File: config.mk
export PLATFORM = ihp-sg13g2
export DESIGN_NAME = ama_riscv_fetch
export DESIGN_NICKNAME = d
export VERILOG_FILES = /design/src/rtl/ama_riscv_fetch_pkg.sv /design/src/rtl/ama_riscv_fetch_fifo.sv /design/src/rtl/ama_riscv_fetch.sv
export SDC_FILE = /design/constraint.sdc
export NUM_CORES = 1
export LEC_CHECK = 0
export CORE_MARGIN = 17
export CORE_UTILIZATION = 50
export DETAILED_ROUTE_END_ITERATION = 7
export DONT_BUFFER_PORTS = 1
export MAX_ROUTING_LAYER = Metal4
export PLACE_DENSITY = 0.72
export SYNTH_ARGS = -nofsm -noshare
export SYNTH_HDL_FRONTEND = slang
export SYNTH_SLANG_ARGS = --single-unit
File: constraint.sdc
create_clock -name clk -period 1.7 [get_ports clk]
set_clock_uncertainty 0.05 [all_clocks]
set_input_delay 0.17 -clock clk [delete_from_list [all_inputs] [get_ports clk]]
set_output_delay 0.17 -clock clk [all_outputs]
set_load 0.02 [all_outputs]
File: src/rtl/ama_riscv_fetch_pkg.sv
// Shared types and sizes for the instruction fetch stage.
package ama_riscv_fetch_pkg;

   localparam int unsigned CORE_ADDR_BUS_B  = 32;
   localparam int unsigned CORE_ADDR_BUS_W  = CORE_ADDR_BUS_B - 2;
   localparam int unsigned INST_W           = 32;
   localparam int unsigned FETCH_FIFO_DEPTH = 2;
   localparam logic [CORE_ADDR_BUS_B-1:0] FETCH_RESET_PC = 32'h0004_0000;

   typedef enum logic [1:0] {
      IDLE  = 2'd0,
      BUSY  = 2'd1,
      STALE = 2'd2
   } fetch_state_t;

   typedef struct packed {
      logic [INST_W-1:0]          inst;
      logic [CORE_ADDR_BUS_B-1:0] pc;
   } fetch_entry_t;

endpackage

File: src/rtl/ama_riscv_fetch_fifo.sv
// Small synchronous FIFO holding fetched instructions with their PC toward decode.
module ama_riscv_fetch_fifo #(
   parameter int unsigned DEPTH = 2,
   parameter int unsigned WIDTH = 64
) (
   input  logic                         clk,
   input  logic                         rst_n,
   input  logic                         clear,
   input  logic                         push,
   input  logic                         pop,
   input  logic [WIDTH-1:0]             wdata,
   output logic [WIDTH-1:0]             rdata,
   output logic [$clog2(DEPTH):0]       cnt,
   output logic                         full,
   output logic                         empty
);

   localparam int unsigned PTR_W = $clog2(DEPTH);
   localparam int unsigned CNT_W = $clog2(DEPTH) + 1;

   logic [WIDTH-1:0] mem [DEPTH];
   logic [PTR_W-1:0] wr_ptr;
   logic [PTR_W-1:0] rd_ptr;

   // Storage is reset too so the head never shows X toward decode.
   always_ff @(posedge clk) begin
      if (!rst_n) begin
         wr_ptr <= '0;
         rd_ptr <= '0;
         cnt    <= '0;
         for (int i = 0; i < int'(DEPTH); i++) mem[i] <= '0;
      end else if (clear) begin
         wr_ptr <= '0;
         rd_ptr <= '0;
         cnt    <= '0;
      end else begin
         if (push) begin
            mem[wr_ptr] <= wdata;
            wr_ptr      <= wr_ptr + PTR_W'(1);
         end
         if (pop) rd_ptr <= rd_ptr + PTR_W'(1);
         case ({push, pop})
            2'b10:   cnt <= cnt + CNT_W'(1);
            2'b01:   cnt <= cnt - CNT_W'(1);
            default: cnt <= cnt;
         endcase
      end
   end

   assign rdata = mem[rd_ptr];
   assign full  = (cnt == CNT_W'(DEPTH));
   assign empty = (cnt == '0);

endmodule

File: src/rtl/ama_riscv_fetch.sv
// Instruction fetch: owns the PC, keeps one icache request in flight, buffers
// returned instructions for decode and squashes stale responses on redirect.
module ama_riscv_fetch
   import ama_riscv_fetch_pkg::*;
#(
   parameter logic [CORE_ADDR_BUS_B-1:0] RESET_PC   = FETCH_RESET_PC,
   parameter int unsigned                FIFO_DEPTH = FETCH_FIFO_DEPTH
) (
   input  logic                       clk,
   input  logic                       rst_n,
   output logic                       req_core_valid,
   input  logic                       req_core_ready,
   output logic [CORE_ADDR_BUS_W-1:0] req_core_data,
   input  logic                       rsp_core_valid,
   output logic                       rsp_core_ready,
   input  logic [INST_W-1:0]          rsp_core_data,
   input  logic                       flush_valid,
   input  logic [CORE_ADDR_BUS_B-1:0] flush_pc,
   output logic                       inst_valid,
   input  logic                       inst_ready,
   output logic [INST_W-1:0]          inst_data,
   output logic [CORE_ADDR_BUS_B-1:0] inst_pc
);

   localparam int unsigned CNT_W = $clog2(FIFO_DEPTH) + 1;

   fetch_state_t               state;
   fetch_state_t               state_nxt;
   logic [CORE_ADDR_BUS_B-1:0] pc;
   logic [CORE_ADDR_BUS_B-1:0] req_pc;
   logic                       rsp_accept;
   logic                       fire;
   logic                       credit_ok;
   logic                       fifo_push;
   logic                       fifo_pop;
   logic                       fifo_full;
   logic                       fifo_empty;
   logic [CNT_W-1:0]           fifo_cnt;
   fetch_entry_t               push_entry;
   fetch_entry_t               head_entry;

   assign rsp_core_ready = 1'b1;
   assign rsp_accept     = rsp_core_valid && (state != IDLE);
   assign fifo_push      = rsp_accept && (state == BUSY) && !flush_valid;
   assign fifo_pop       = inst_valid && inst_ready && !flush_valid;
   assign req_core_data  = pc[CORE_ADDR_BUS_B-1:2];

   // Only issue if the answer is guaranteed a slot after this cycle's push/pop.
   always_comb begin
      credit_ok = !fifo_full;
      case ({fifo_push, fifo_pop})
         2'b10:   credit_ok = (fifo_cnt < CNT_W'(FIFO_DEPTH - 1));
         2'b01:   credit_ok = 1'b1;
         default: credit_ok = !fifo_full;
      endcase
   end

   always_comb begin
      state_nxt      = state;
      req_core_valid = 1'b0;
      if (rst_n && !flush_valid && credit_ok)
         req_core_valid = (state == IDLE) || ((state == BUSY) && rsp_accept);
      fire = req_core_valid && req_core_ready;
      case (state)
         IDLE:  if (fire) state_nxt = BUSY;
         BUSY: begin
            if (flush_valid)     state_nxt = rsp_accept ? IDLE : STALE;
            else if (rsp_accept) state_nxt = fire ? BUSY : IDLE;
         end
         STALE: if (rsp_accept) state_nxt = IDLE;
         default: state_nxt = IDLE;
      endcase
   end

   always_ff @(posedge clk) begin
      if (!rst_n) begin
         state  <= IDLE;
         pc     <= RESET_PC;
         req_pc <= '0;
      end else begin
         state <= state_nxt;
         if (flush_valid) pc <= flush_pc & ~CORE_ADDR_BUS_B'(3);
         else if (fire)   pc <= pc + CORE_ADDR_BUS_B'(4);
         if (fire) req_pc <= pc;
      end
   end

   always_comb begin
      push_entry.inst = rsp_core_data;
      push_entry.pc   = req_pc;
   end

   ama_riscv_fetch_fifo #(
      .DEPTH (FIFO_DEPTH),
      .WIDTH ($bits(fetch_entry_t))
   ) u_fifo (
      .clk   (clk),
      .rst_n (rst_n),
      .clear (flush_valid),
      .push  (fifo_push),
      .pop   (fifo_pop),
      .wdata (push_entry),
      .rdata (head_entry),
      .cnt   (fifo_cnt),
      .full  (fifo_full),
      .empty (fifo_empty)
   );

   assign inst_valid = !fifo_empty;
   assign inst_data  = head_entry.inst;
   assign inst_pc    = head_entry.pc;

endmodule
==> results by group, run 1 <==
Run status
  • Run status: finished, violations left
  • Failing checks: fanout limit

Worst hold path
  • Hold path startpoint: rsp_core_valid
  • HP Class: in -> reg
  • Hold endpoint: u_fifo.wr_ptr$_SDFFE_PP0P_
  • Hold Crit Depth: 4

Pwr
  • Worst VDD drop: just over 9 mV
  • Cell Pwr Density: ~500 nW/um2
  • LEAKAGE: approximately 800 nW

Worst setup path
  • Max FO, Critical Path: 8
  • Worst Setup End Kind: flop
  • CP Cell Sequence: nor2b_1 > or4_1 > nor4_2 > buf_1 > nand4_1 > xor2_1 > a21oi_1
  • Crit path launch type: flop
  • CP max-delay cell: or4_1
  • R2R Setup Slk: approximately 0.13 ns
  • R2R Path Start: state[0]$_SDFFE_PN0P_
  • FF-to-FF End: pc[13]$_SDFFE_PN0P_
  • Required @ worst endpoint: ~1.9 ns
  • Reg2Reg Depth: 7
  • Worst EP arrival: approximately 1.8 ns
  • CP max stage delay: approximately 0.24 ns
  • Critical path class: reg -> reg
  • Worst setup startpoint: state[0]$_SDFFE_PN0P_

Yosys
  • Sequential-to-total area share from yosys stat: 0.568
  • Syn. warnings: 1
  • Dominant synthesized flop cell: dfrbpq_1
  • Synth unique cells: 33
  • Yosys reg bits: about 190
  • Post-Synthesis Cells: a little under 1,000
  • Synth Cell Area: ~16,000 um2
  • Mapped Avg Cell Area: around 17 um2

Detailed routing
  • Routed vias: 7,603
  • Via/cell ratio: 5.72
  • Post-route ant nets: 0
  • Final WL: around 36 mm
  • WL/cell: 27.1 um
  • Drt drc: 0
  • DR pass1 iterations: 4
  • DRT iter0 DRCs: about 380

Final layout
  • Share of layout cells above drive strength 1: 0.0602
  • Fin nets: about 1,400
  • Commonest non-fill, non-tap cell in the layout: nand2_1
  • Final cell count without fillers: roughly 1,300
  • Total of fill cells in the finished design: between 1,500 and 2,000
  • # diodes: 0
  • Area grow syn2layout: 28.8%
  • Most frequent cells in the layout: nand2_1 (201), tiehi (192), dfrbpq_1 (191), buf_1 (102), o21ai_1 (87)

Place
  • I/O Buffers: 0
  • GPL Wtd Cong: 0.703
  • Hpwl dp: between 20 and 30 mm
  • Post-placement cell count: ~1,200
  • Pre-CTS WS: between 0.15 and 0.2 ns

STA
  • RSZ-0062 raised after global routing: false
  • Final Hold Viols: 0
  • Setup_tns: 0 ns
  • Period utilisation layout: 0.924
  • Final setup fails: 0
  • Worst-margin pin slew: 0.380 ns
  • Final WS setup: between 0.1 and 0.15 ns
  • Minimum clock period after layout: approximately 1.6 ns
  • Pins over their fanout limit: 1
  • Rel. slew slack: 0.849
  • Fmax: 0.637 GHz
  • Final hold slack: about 0.064 ns
  • Fin. max-slew vios: 0

Clocking
  • Max clock buf depth: 3
  • Clk sinks: between 150 and 200
  • Clock transition at path regs: roughly 0.030 ns
  • Worst-Skew Late Latency: about 0.38 ns
  • CTS tree: built
  • Clock Root Buffer: buf_8
  • TritonCTS Buffers: 49
  • CTS HTree Levels: 5

Global route
  • Antenna violations before repair: 0
  • Overflow left after global routing: 0
  • First-pass GRT wire length: 54.4 mm
  • Total GRT Usage: 0.142
  • Largest net degree at the start of global routing: slightly below 60
  • Number of global-route vias before repair: between 7,000 and 8,000

Die
  • Well Taps: 0
  • Initial core utilization: 0.512
  • Die height: roughly 220 um
  • Die Wd: 215 um
  • Die area: 46,400 um2
  • Num rows: between 40 and 50
  • Ports: between 150 and 200
  • Core area: around 32,000 um2

Run
  • Max cap viols: 0
where the power goes:
part           internal [mW]  switching, mW  total [mW]
logic                  0.167          0.272       0.439
clock network           2.79           1.38        4.17
registers               6.16         0.0367        6.19
total                   9.12           1.69        10.8
registers in the layout (all words and copies together) (netlist names), named ones only:
| register | cells |
|---|---|
| pc | 30 |
| req_pc | 30 |
| state | 2 |
| u_fifo.cnt | 2 |
| u_fifo.mem | 124 |
| u_fifo.rd_ptr | 1 |
| u_fifo.wr_ptr | 1 |
worst max-delay path, delay by kind of cell (launching register included):
family | cells | cell delay [ns]
and+or+nand+nor | 4 | 0.74
buffers and inverters | 1 | 0.24
DFF | 1 | 0.20
xor gates and xnor gates | 1 | 0.13
AOI/OAI and AO/OA | 1 | 0.08
worst max-delay path by stage:
stage                                       to  cells after the start
3_5_place_dp               pc[13]$_SDFFE_PN0P_                      7
5_1_grt                    pc[13]$_SDFFE_PN0P_                      7
6_report                   pc[13]$_SDFFE_PN0P_                      7
2_1_floorplan              pc[13]$_SDFFE_PN0P_                      8
4_1_cts        u_fifo.mem[1][37]$_SDFFCE_PN0P_                      3
3_3_place_gp               pc[13]$_SDFFE_PN0P_                      7
layer usage:
metal | GRT usage | wire length, um | vias to the layer above
Metal1 | - | - | 3935
Metal2 | 0.249 | 18800 | 3511
Metal3 | 0.168 | 16300 | 157
Metal4 | 0.000666 | 943 | 0
Metal5 | - | 0 | -
per-stage QoR:
step / utilization / power [mW] / area, um2
6_report: 0.660 / 10.8 / 21200
4_1_cts: 0.656 / 10.8 / 21100
2_1_floorplan: - / 6.46 / 17900
5_1_grt: 0.660 / 11.1 / 21200
3_5_place_dp: 0.568 / 6.52 / 18300
3_3_place_gp: 0.568 / 6.52 / 18300
synth_stat cells (all sizes together), types with 5 or more instances:
| cell | n | share of area |
|---|---|---|
| dfrbpq | 191 | 0.57 |
| o21ai | 87 | 0.048 |
| nor2 | 29 | 0.013 |
| nor2b | 12 | 0.0066 |
| xnor2 | 6 | 0.0053 |
| or2 | 5 | 0.0028 |
| nand2 | 201 | 0.089 |
| nand3 | 15 | 0.0083 |
| inv | 75 | 0.025 |
| a21oi | 66 | 0.036 |
| a22oi | 75 | 0.049 |
| nand4 | 9 | 0.0060 |
| buf | 83 | 0.039 |
| xor2 | 7 | 0.0062 |
| mux2 | 65 | 0.072 |
| nor3 | 12 | 0.0075 |
layout make-up:
class | instances | area, um2 | area share
flip-flops and latches | 191 | 9360 | 0.441
clock buffers | 49 | 1500 | 0.0709
clock inverters | 1 | 5.44 | 0.000257
inverters | 75 | 408 | 0.0193
tie cells | 194 | 1410 | 0.0664
repair buffers | 208 | 2480 | 0.117
multi-input cells | 611 | 6050 | 0.285
repair_timing:
| item | CTS | global route |
|---|---|---|
| endpoints found under the hold margin | 130 | 0 |
| endpoints found under the setup margin | 0 | 8 |
| gates resized for setup | 0 | 3 |
| setup buffers | 0 | 0 |
| hold buffers | 81 | 0 |
logic make-up after synthesis:
| kind of cell | share of synthesized area |
|---|---|
| other | 0.000882 |
| AND/OR/NAND/NOR | 0.146 |
| buffers and inverters | 0.0640 |
| multiplexers | 0.0716 |
| XOR/XNOR | 0.0115 |
| AO/OA/AOI/OAI | 0.137 |
| flip-flops | 0.568 |
(Power assumes the default switching activity.)
==> run 2, diff against run 1 <==
--- a/config.mk
+++ b/config.mk
@@ -5,12 +5,14 @@
 export SDC_FILE = /design/constraint.sdc
 export NUM_CORES = 1
 export LEC_CHECK = 0
+export CORE_ASPECT_RATIO = 0.6
 export CORE_MARGIN = 17
 export CORE_UTILIZATION = 50
 export DETAILED_ROUTE_END_ITERATION = 7
 export DONT_BUFFER_PORTS = 1
 export MAX_ROUTING_LAYER = Metal4
 export PLACE_DENSITY = 0.72
+export RECOVER_POWER = 100
 export SYNTH_ARGS = -nofsm -noshare
 export SYNTH_HDL_FRONTEND = slang
 export SYNTH_SLANG_ARGS = --single-unit
==> run 2 against run 1 <==
  * The flow still finishes with violations (fanout limit)
  * Power grew 0.17%
  * Global-route usage shrank 0.41 points
  * Critical path depth is the same
  * Worst hold slack lost 0.033 ns
  * Setup slack gained 0.0036 ns
  * Die area grew 0.87%
  * Clock power is essentially flat
  * Cell count grew 1.3%
  * Via count shrank 0.30%
  * Highest routed layer unchanged
  * Sequential power is essentially flat
  * Non-clock buffer count grew 17
==> results by group, run 2 (synthesis gave the netlist of run 1 again) <==
Pwr
  • Total chip power: 10.8 mW
  • Cell Pwr Density: 510 nW/um2
  • LEAKAGE: just under 800 nW
  • Worst VDD drop: between 5 and 6 mV

Clocking
  • Clock Root Buffer: buf_8
  • Worst-Skew Late Latency: 0.38 ns
  • Clock transition at path regs: approximately 0.03 ns
  • Clk sinks: ~190
  • TritonCTS Buffers: about 50
  • CTS tree: built
  • CTS HTree Levels: 5
  • Max clock buf depth: 3

Worst setup path
  • Critical path class: reg -> reg
  • Worst EP arrival: approximately 1.8 ns
  • Required @ worst endpoint: about 1.9 ns
  • Crit path capture: pc[22]$_SDFFE_PN0P_
  • Worst Setup End Kind: flop
  • CP Cell Sequence: nor2b_1 > or4_1 > nor4_2 > buf_1 > and4_1 > a21o_1 > a21oi_1
  • Crit path launch type: flop
  • Worst setup startpoint: state[0]$_SDFFE_PN0P_
  • FF-to-FF End: pc[22]$_SDFFE_PN0P_
  • R2R Setup Slk: 0.13 ns
  • CP max stage delay: 0.26 ns
  • Max FO, Critical Path: 7
  • R2R Path Start: state[0]$_SDFFE_PN0P_
  • CP max-delay cell: or4_1
  • Reg2Reg Depth: 7

Final layout
  • Area grow syn2layout: 28.9%
  • Fin util: 0.667
  • Final instance area: around 21,000 um2
  • Top flop regs: u_fifo.mem x124, pc x30, req_pc x30
  • # diodes: 0
  • Max FFs per register: about 120
  • Largest reg by FF count: u_fifo.mem
  • Fin nets: around 1,400
  • Total of fill cells in the finished design: roughly 1,500
  • Commonest non-fill, non-tap cell in the layout: nand2_1
  • Most frequent cells in the layout: nand2_1 (201), tiehi (192), dfrbpq_1 (191), buf_1 (124), dlygate4sd3_1 (89)
  • Share of layout cells above drive strength 1: 0.0490

Global route
  • Overflow left after global routing: 0
  • First-pass GRT wire length: 54.6 mm
  • Antenna violations before repair: 0
  • Total GRT Usage: 0.138
  • Number of global-route vias before repair: a little under 8,000
  • Largest net degree at the start of global routing: 55

Detailed routing
  • Metal3 wire length: around 16 mm
  • Via/cell ratio: 5.63
  • Post-route ant nets: 0
  • DR pass1 iterations: 5
  • Metal4 wire len: ~1.1 mm
  • Max layer used: Metal4
  • WL Metal2: approximately 19 mm
  • Final WL: approximately 36 mm
  • WL/cell: between 20 and 30 um
  • Drt drc: 0
  • DRT iter0 DRCs: about 360
  • Routed vias: about 7,600

STA
  • Final setup fails: 0
  • Setup_tns: 0 ns
  • Fin. max-slew vios: 0
  • Final WS setup: 0.133 ns
  • Worst-margin pin slew: 0.292 ns
  • Rel. slew slack: 0.884
  • Minimum clock period after layout: approximately 1.6 ns
  • Period utilisation layout: 0.922
  • Fmax: 0.638 GHz
  • RSZ-0062 raised after global routing: false
  • Pins over their fanout limit: 1
  • Final Hold Viols: 0

Die
  • Well Taps: 0
  • Die height: ~170 um
  • Die area: between 40,000 and 50,000 um2
  • Initial core utilization: 0.518
  • Num rows: 36
  • Ports: 167
  • Die Wd: between 200 and 300 um
  • Core area: 31,800 um2

Run status
  • Run status: finished, violations left
  • Failing checks: fanout limit

Place
  • Hpwl dp: about 26 mm
  • GPL Wtd Cong: about 0.67
  • I/O Buffers: 0
  • Post-DP Area: approximately 18,000 um2
  • Pre-CTS WS: about 0.13 ns

Run
  • Max cap viols: 0

Worst hold path
  • HP Class: in -> reg
## run 2: changes by cell type in the layout (fill, tap and decap cells not counted)
cell           previous run  this run
buf_1                   102       124
buf_4                     5         0
buf_8                    44        35
dlygate4sd2_1             0         1
dlygate4sd3_1            81        89
## run 2: critical path: cells and delay by family (launching register included)
| family | cells | cell delay (ns) |
|---|---|---|
| and+or+nand+nor | 4 | 0.81 |
| buffers and inverters | 1 | 0.20 |
| DFF | 1 | 0.19 |
| AOI/OAI and AO/OA | 2 | 0.19 |
## run 2: area by class of cell
class | count | area [um2] | share of cell area
timing repair buffer | 225 | 2500 | 0.118
clock buffer | 49 | 1500 | 0.0709
sequential | 191 | 9360 | 0.441
inverter | 75 | 408 | 0.0192
clock inverter | 1 | 5.44 | 0.000256
tie | 194 | 1410 | 0.0663
multi-input combinational | 611 | 6050 | 0.285
## run 2: report_power, final
part | switching [mW] | total, mW | internal, mW
combinational | 0.258 | 0.435 | 0.176
clock | 1.39 | 4.18 | 2.79
sequential | 0.0475 | 6.20 | 6.16
## run 2: per-layer routing
| layer | track usage | vias to the layer above |
|---|---|---|
| Metal1 | - | 3966 |
| Metal2 | 0.244 | 3436 |
| Metal3 | 0.160 | 178 |
| Metal4 | 0.00278 | 0 |
| Metal5 | - | - |
## run 2: worst min path at each step
| stage | start | cells after the start | to | slack, ns |
|---|---|---|---|---|
| detailed placement | rsp_core_valid | 1 | state[1]$_SDFFE_PN0P_ | 0.19 |
| floorplan | rsp_core_valid | 1 | state[1]$_SDFFE_PN0P_ | 0.18 |
| global placement | rsp_core_valid | 1 | state[1]$_SDFFE_PN0P_ | 0.18 |
| CTS | flush_valid | 4 | pc[22]$_SDFFE_PN0P_ | 0.02 |
| finish | rsp_core_valid | 4 | state[0]$_SDFFE_PN0P_ | 0.03 |
| global route | rsp_core_valid | 4 | state[0]$_SDFFE_PN0P_ | 0.03 |
## run 2: through the flow
step                instances  hold slack (ns)
floorplan                1154            0.179
global placement         1186            0.183
detailed placement       1186            0.186
CTS                      1326           0.0240
global route             1346           0.0339
finish                   1346           0.0303
## run 2: repair_timing
item	CTS	global route
endpoints found under the setup margin	0	6
gates resized for setup	0	5
endpoints found under the hold margin	130	0
setup buffers	0	7
hold buffers	90	0
==> run 3, diff against run 2 <==
--- a/config.mk
+++ b/config.mk
@@ -5,7 +5,6 @@
 export SDC_FILE = /design/constraint.sdc
 export NUM_CORES = 1
 export LEC_CHECK = 0
-export CORE_ASPECT_RATIO = 0.6
 export CORE_MARGIN = 17
 export CORE_UTILIZATION = 50
 export DETAILED_ROUTE_END_ITERATION = 7
@@ -13,6 +12,7 @@
 export MAX_ROUTING_LAYER = Metal4
 export PLACE_DENSITY = 0.72
 export RECOVER_POWER = 100
+export SETUP_SLACK_MARGIN = 0.5
 export SYNTH_ARGS = -nofsm -noshare
 export SYNTH_HDL_FRONTEND = slang
 export SYNTH_SLANG_ARGS = --single-unit
==> run 3 against run 2 <==
  * The flow still finishes with violations (fanout limit)
  * Fmax fell by 4.8%
  * Non-clock buffer count is 134 higher
  * Setup slack worse by 0.079 ns
  * Critical path depth increased by 3
  * Register-to-register slack worse by 0.08 ns
  * Combinational power is 39% higher
  * Cell count is 10% higher
  * Global-route usage increased by 2.7 points
  * Largest power group unchanged
==> results by group, run 3 (synthesis gave the netlist of run 1 again) <==
Run status
  • Run status: finished, violations left
  • Failing checks: fanout limit

Detailed routing
  • Post-route ant nets: 0
  • Via/cell ratio: about 6.4
  • DR pass1 iterations: 6
  • Final WL: between 50 and 60 mm
  • DRT iter0 DRCs: between 800 and 900
  • Drt drc: 0
  • WL/cell: approximately 34 um
  • Routed vias: ~9,500

Pwr
  • Sequential share of power: 0.559
  • Net switching power: 1.87 mW
  • Clock share of power: 0.387
  • Cell Pwr Density: between 400 and 500 nW/um2
  • LEAKAGE: approximately 680 nW
  • Worst VDD drop: between 10 and 15 mV
  • Sw Ratio: 0.168
  • Internal: between 9 and 10 mW
  • Combinational share of power: 0.054

Clocking
  • Clock transition at path regs: about 0.030 ns
  • CTS HTree Levels: 5
  • Clk sinks: between 150 and 200
  • CTS tree: built
  • Worst-Skew Late Latency: 0.39 ns
  • Clock Root Buffer: buf_8
  • Max clock buf depth: 3
  • TritonCTS Buffers: approximately 50

Worst setup path
  • R2R Setup Slk: 0.05 ns
  • Critical path class: reg -> reg
  • Crit path launch type: flop
  • R2R Path Start: state[0]$_SDFFE_PN0P_
  • Worst EP arrival: between 1.5 and 2 ns
  • Reg2Reg Depth: 10
  • Max FO, Critical Path: 4
  • Required @ worst endpoint: ~1.9 ns
  • FF-to-FF End: pc[10]$_SDFFE_PN0P_
  • Worst Setup End Kind: flop

Die
  • Well Taps: 0
  • Initial core utilization: 0.512
  • Ports: between 150 and 200
  • Die height: ~220 um
  • Die Wd: roughly 220 um
  • Num rows: 47
  • Core area: about 32,000 um2
  • Die area: about 46,000 um2

STA
  • Fin. max-slew vios: 0
  • RSZ-0062 raised after global routing: true
  • Period utilisation layout: 0.968
  • Fmax: just over 0.6 GHz
  • Minimum clock period after layout: between 1.5 and 2 ns
  • Rel. slew slack: 0.867
  • Final Hold Viols: 0
  • Final setup fails: 0
  • Worst-margin pin slew: 0.333 ns
  • Pins over their fanout limit: 1

Final layout
  • Max FFs per register: approximately 120
  • Most frequent cells in the layout: tiehi (192), dfrbpq_1 (188), dlygate4sd3_1 (139), nand2_1 (108), nand2_2 (93)
  • Share of layout cells above drive strength 1: 0.250
  • Fin nets: about 1,600
  • Commonest non-fill, non-tap cell in the layout: tiehi
  • Final instance area: 26,600 um2
  • Total of fill cells in the finished design: a little under 1,000
  • Area grow syn2layout: 61.6%
  • # diodes: 0
  • Fin util: 0.828
  • Top flop regs: u_fifo.mem x124, pc x30, req_pc x30
  • Largest reg by FF count: u_fifo.mem

Run
  • Max cap viols: 0

Place
  • GPL Wtd Cong: between 0.6 and 0.7
  • I/O Buffers: 0
  • Hpwl dp: roughly 25 mm
  • Post-DP Area: between 15,000 and 20,000 um2

Global route
  • Antenna violations before repair: 0
  • Number of global-route vias before repair: about 8,600
  • Overflow left after global routing: 0
  • Total GRT Usage: 0.165
  • Largest net degree at the start of global routing: 75
  • First-pass GRT wire length: between 60 and 70 mm

Worst hold path
  • Hold path startpoint: flush_valid
  • Hold endpoint: pc[20]$_SDFFE_PN0P_
  • HP Class: in -> reg
  • Hold Crit Depth: 2
[run 3: cell types whose count changed in the layout (fill, tap and decap cells not counted), moves of 27 or more]
cell | before | now
buf_8 | 35 | 74
mux2_1 | 65 | 23
a21oi_2 | 0 | 27
dlygate4sd3_1 | 89 | 139
buf_1 | 124 | 86
buf_16 | 16 | 85
nand2_2 | 0 | 93
mux2_2 | 0 | 42
nand2_1 | 201 | 108
a21oi_1 | 66 | 39
[run 3: power by group through the flow]
stage	sequential, mW	clock [mW]	combinational (mW)
2_1_floorplan	6.26	0	0.209
3_3_place_gp	6.26	0	0.257
3_5_place_dp	6.26	0	0.261
4_1_cts	6.21	4.22	0.452
5_1_grt	6.21	4.51	0.641
6_report	6.21	4.30	0.605
[run 3: critical path: stages (launching register included)]
cell and delay, ns:
dfrbpq_1 0.21, buf_8 0.09, nand3b_1 0.12, a21oi_1 0.25, nor3_2 0.11, buf_2 0.12, buf_2 0.10, nor2_2 0.11
buf_2 0.13, o21ai_1 0.07, a21oi_1 0.14
[run 3: metal layers]
layer,routed length (um),vias to the layer above,track usage
Metal1,-,4247,-
Metal4,5390,0,0.0100
Metal5,0,-,-
Metal3,19000,686,0.170
Metal2,26700,4518,0.314
[run 3: timing repair]
item,in CTS,in global routing
setup buffers,58,41
hold buffers,140,0
pin swaps,54,110
hold endpoints to repair,130,0
endpoints found under the setup margin,244,249
resized for setup,253,271
[run 3: cell type report]
class | instances | area, um2 | area share
clock buffer | 50 | 1510 | 0.0568
timing repair buffer | 359 | 7250 | 0.272
sequential | 191 | 9360 | 0.352
tie | 194 | 1410 | 0.0529
multi-input combinational | 611 | 6670 | 0.250
clock inverter | 1 | 5.44 | 0.000205
inverter | 75 | 410 | 0.0154
[run 3: worst max-delay path by stage]
| stage | start | endpoint | slack [ns] | cells after the start |
|---|---|---|---|---|
| CTS | pc[6]$_SDFFE_PN0P_ | pc[20]$_SDFFE_PN0P_ | 0.25 | 7 |
| detailed placement | pc[6]$_SDFFE_PN0P_ | pc[20]$_SDFFE_PN0P_ | 0.15 | 7 |
| global placement | pc[6]$_SDFFE_PN0P_ | pc[20]$_SDFFE_PN0P_ | 0.19 | 7 |
| floorplan | pc[6]$_SDFFE_PN0P_ | pc[13]$_SDFFE_PN0P_ | 0.29 | 8 |
| finish | state[0]$_SDFFE_PN0P_ | pc[10]$_SDFFE_PN0P_ | 0.05 | 10 |
| global route | state[0]$_SDFFE_PN0P_ | pc[29]$_SDFFE_PN0P_ | -0.06 | 10 |
[run 3: stage by stage]
step	instances	setup WS (ns)	hold WS (ns)	TNS [ns]	power, mW
2_1_floorplan	1154	0.291	0.179	0	6.47
3_3_place_gp	1187	0.189	0.183	0	6.51
3_5_place_dp	1187	0.150	0.198	0	6.52
4_1_cts	1436	0.247	0.0147	0	10.9
5_1_grt	1481	-0.0594	-0.0335	-0.221	11.4
6_report	1481	0.0537	0.0224	0	11.1
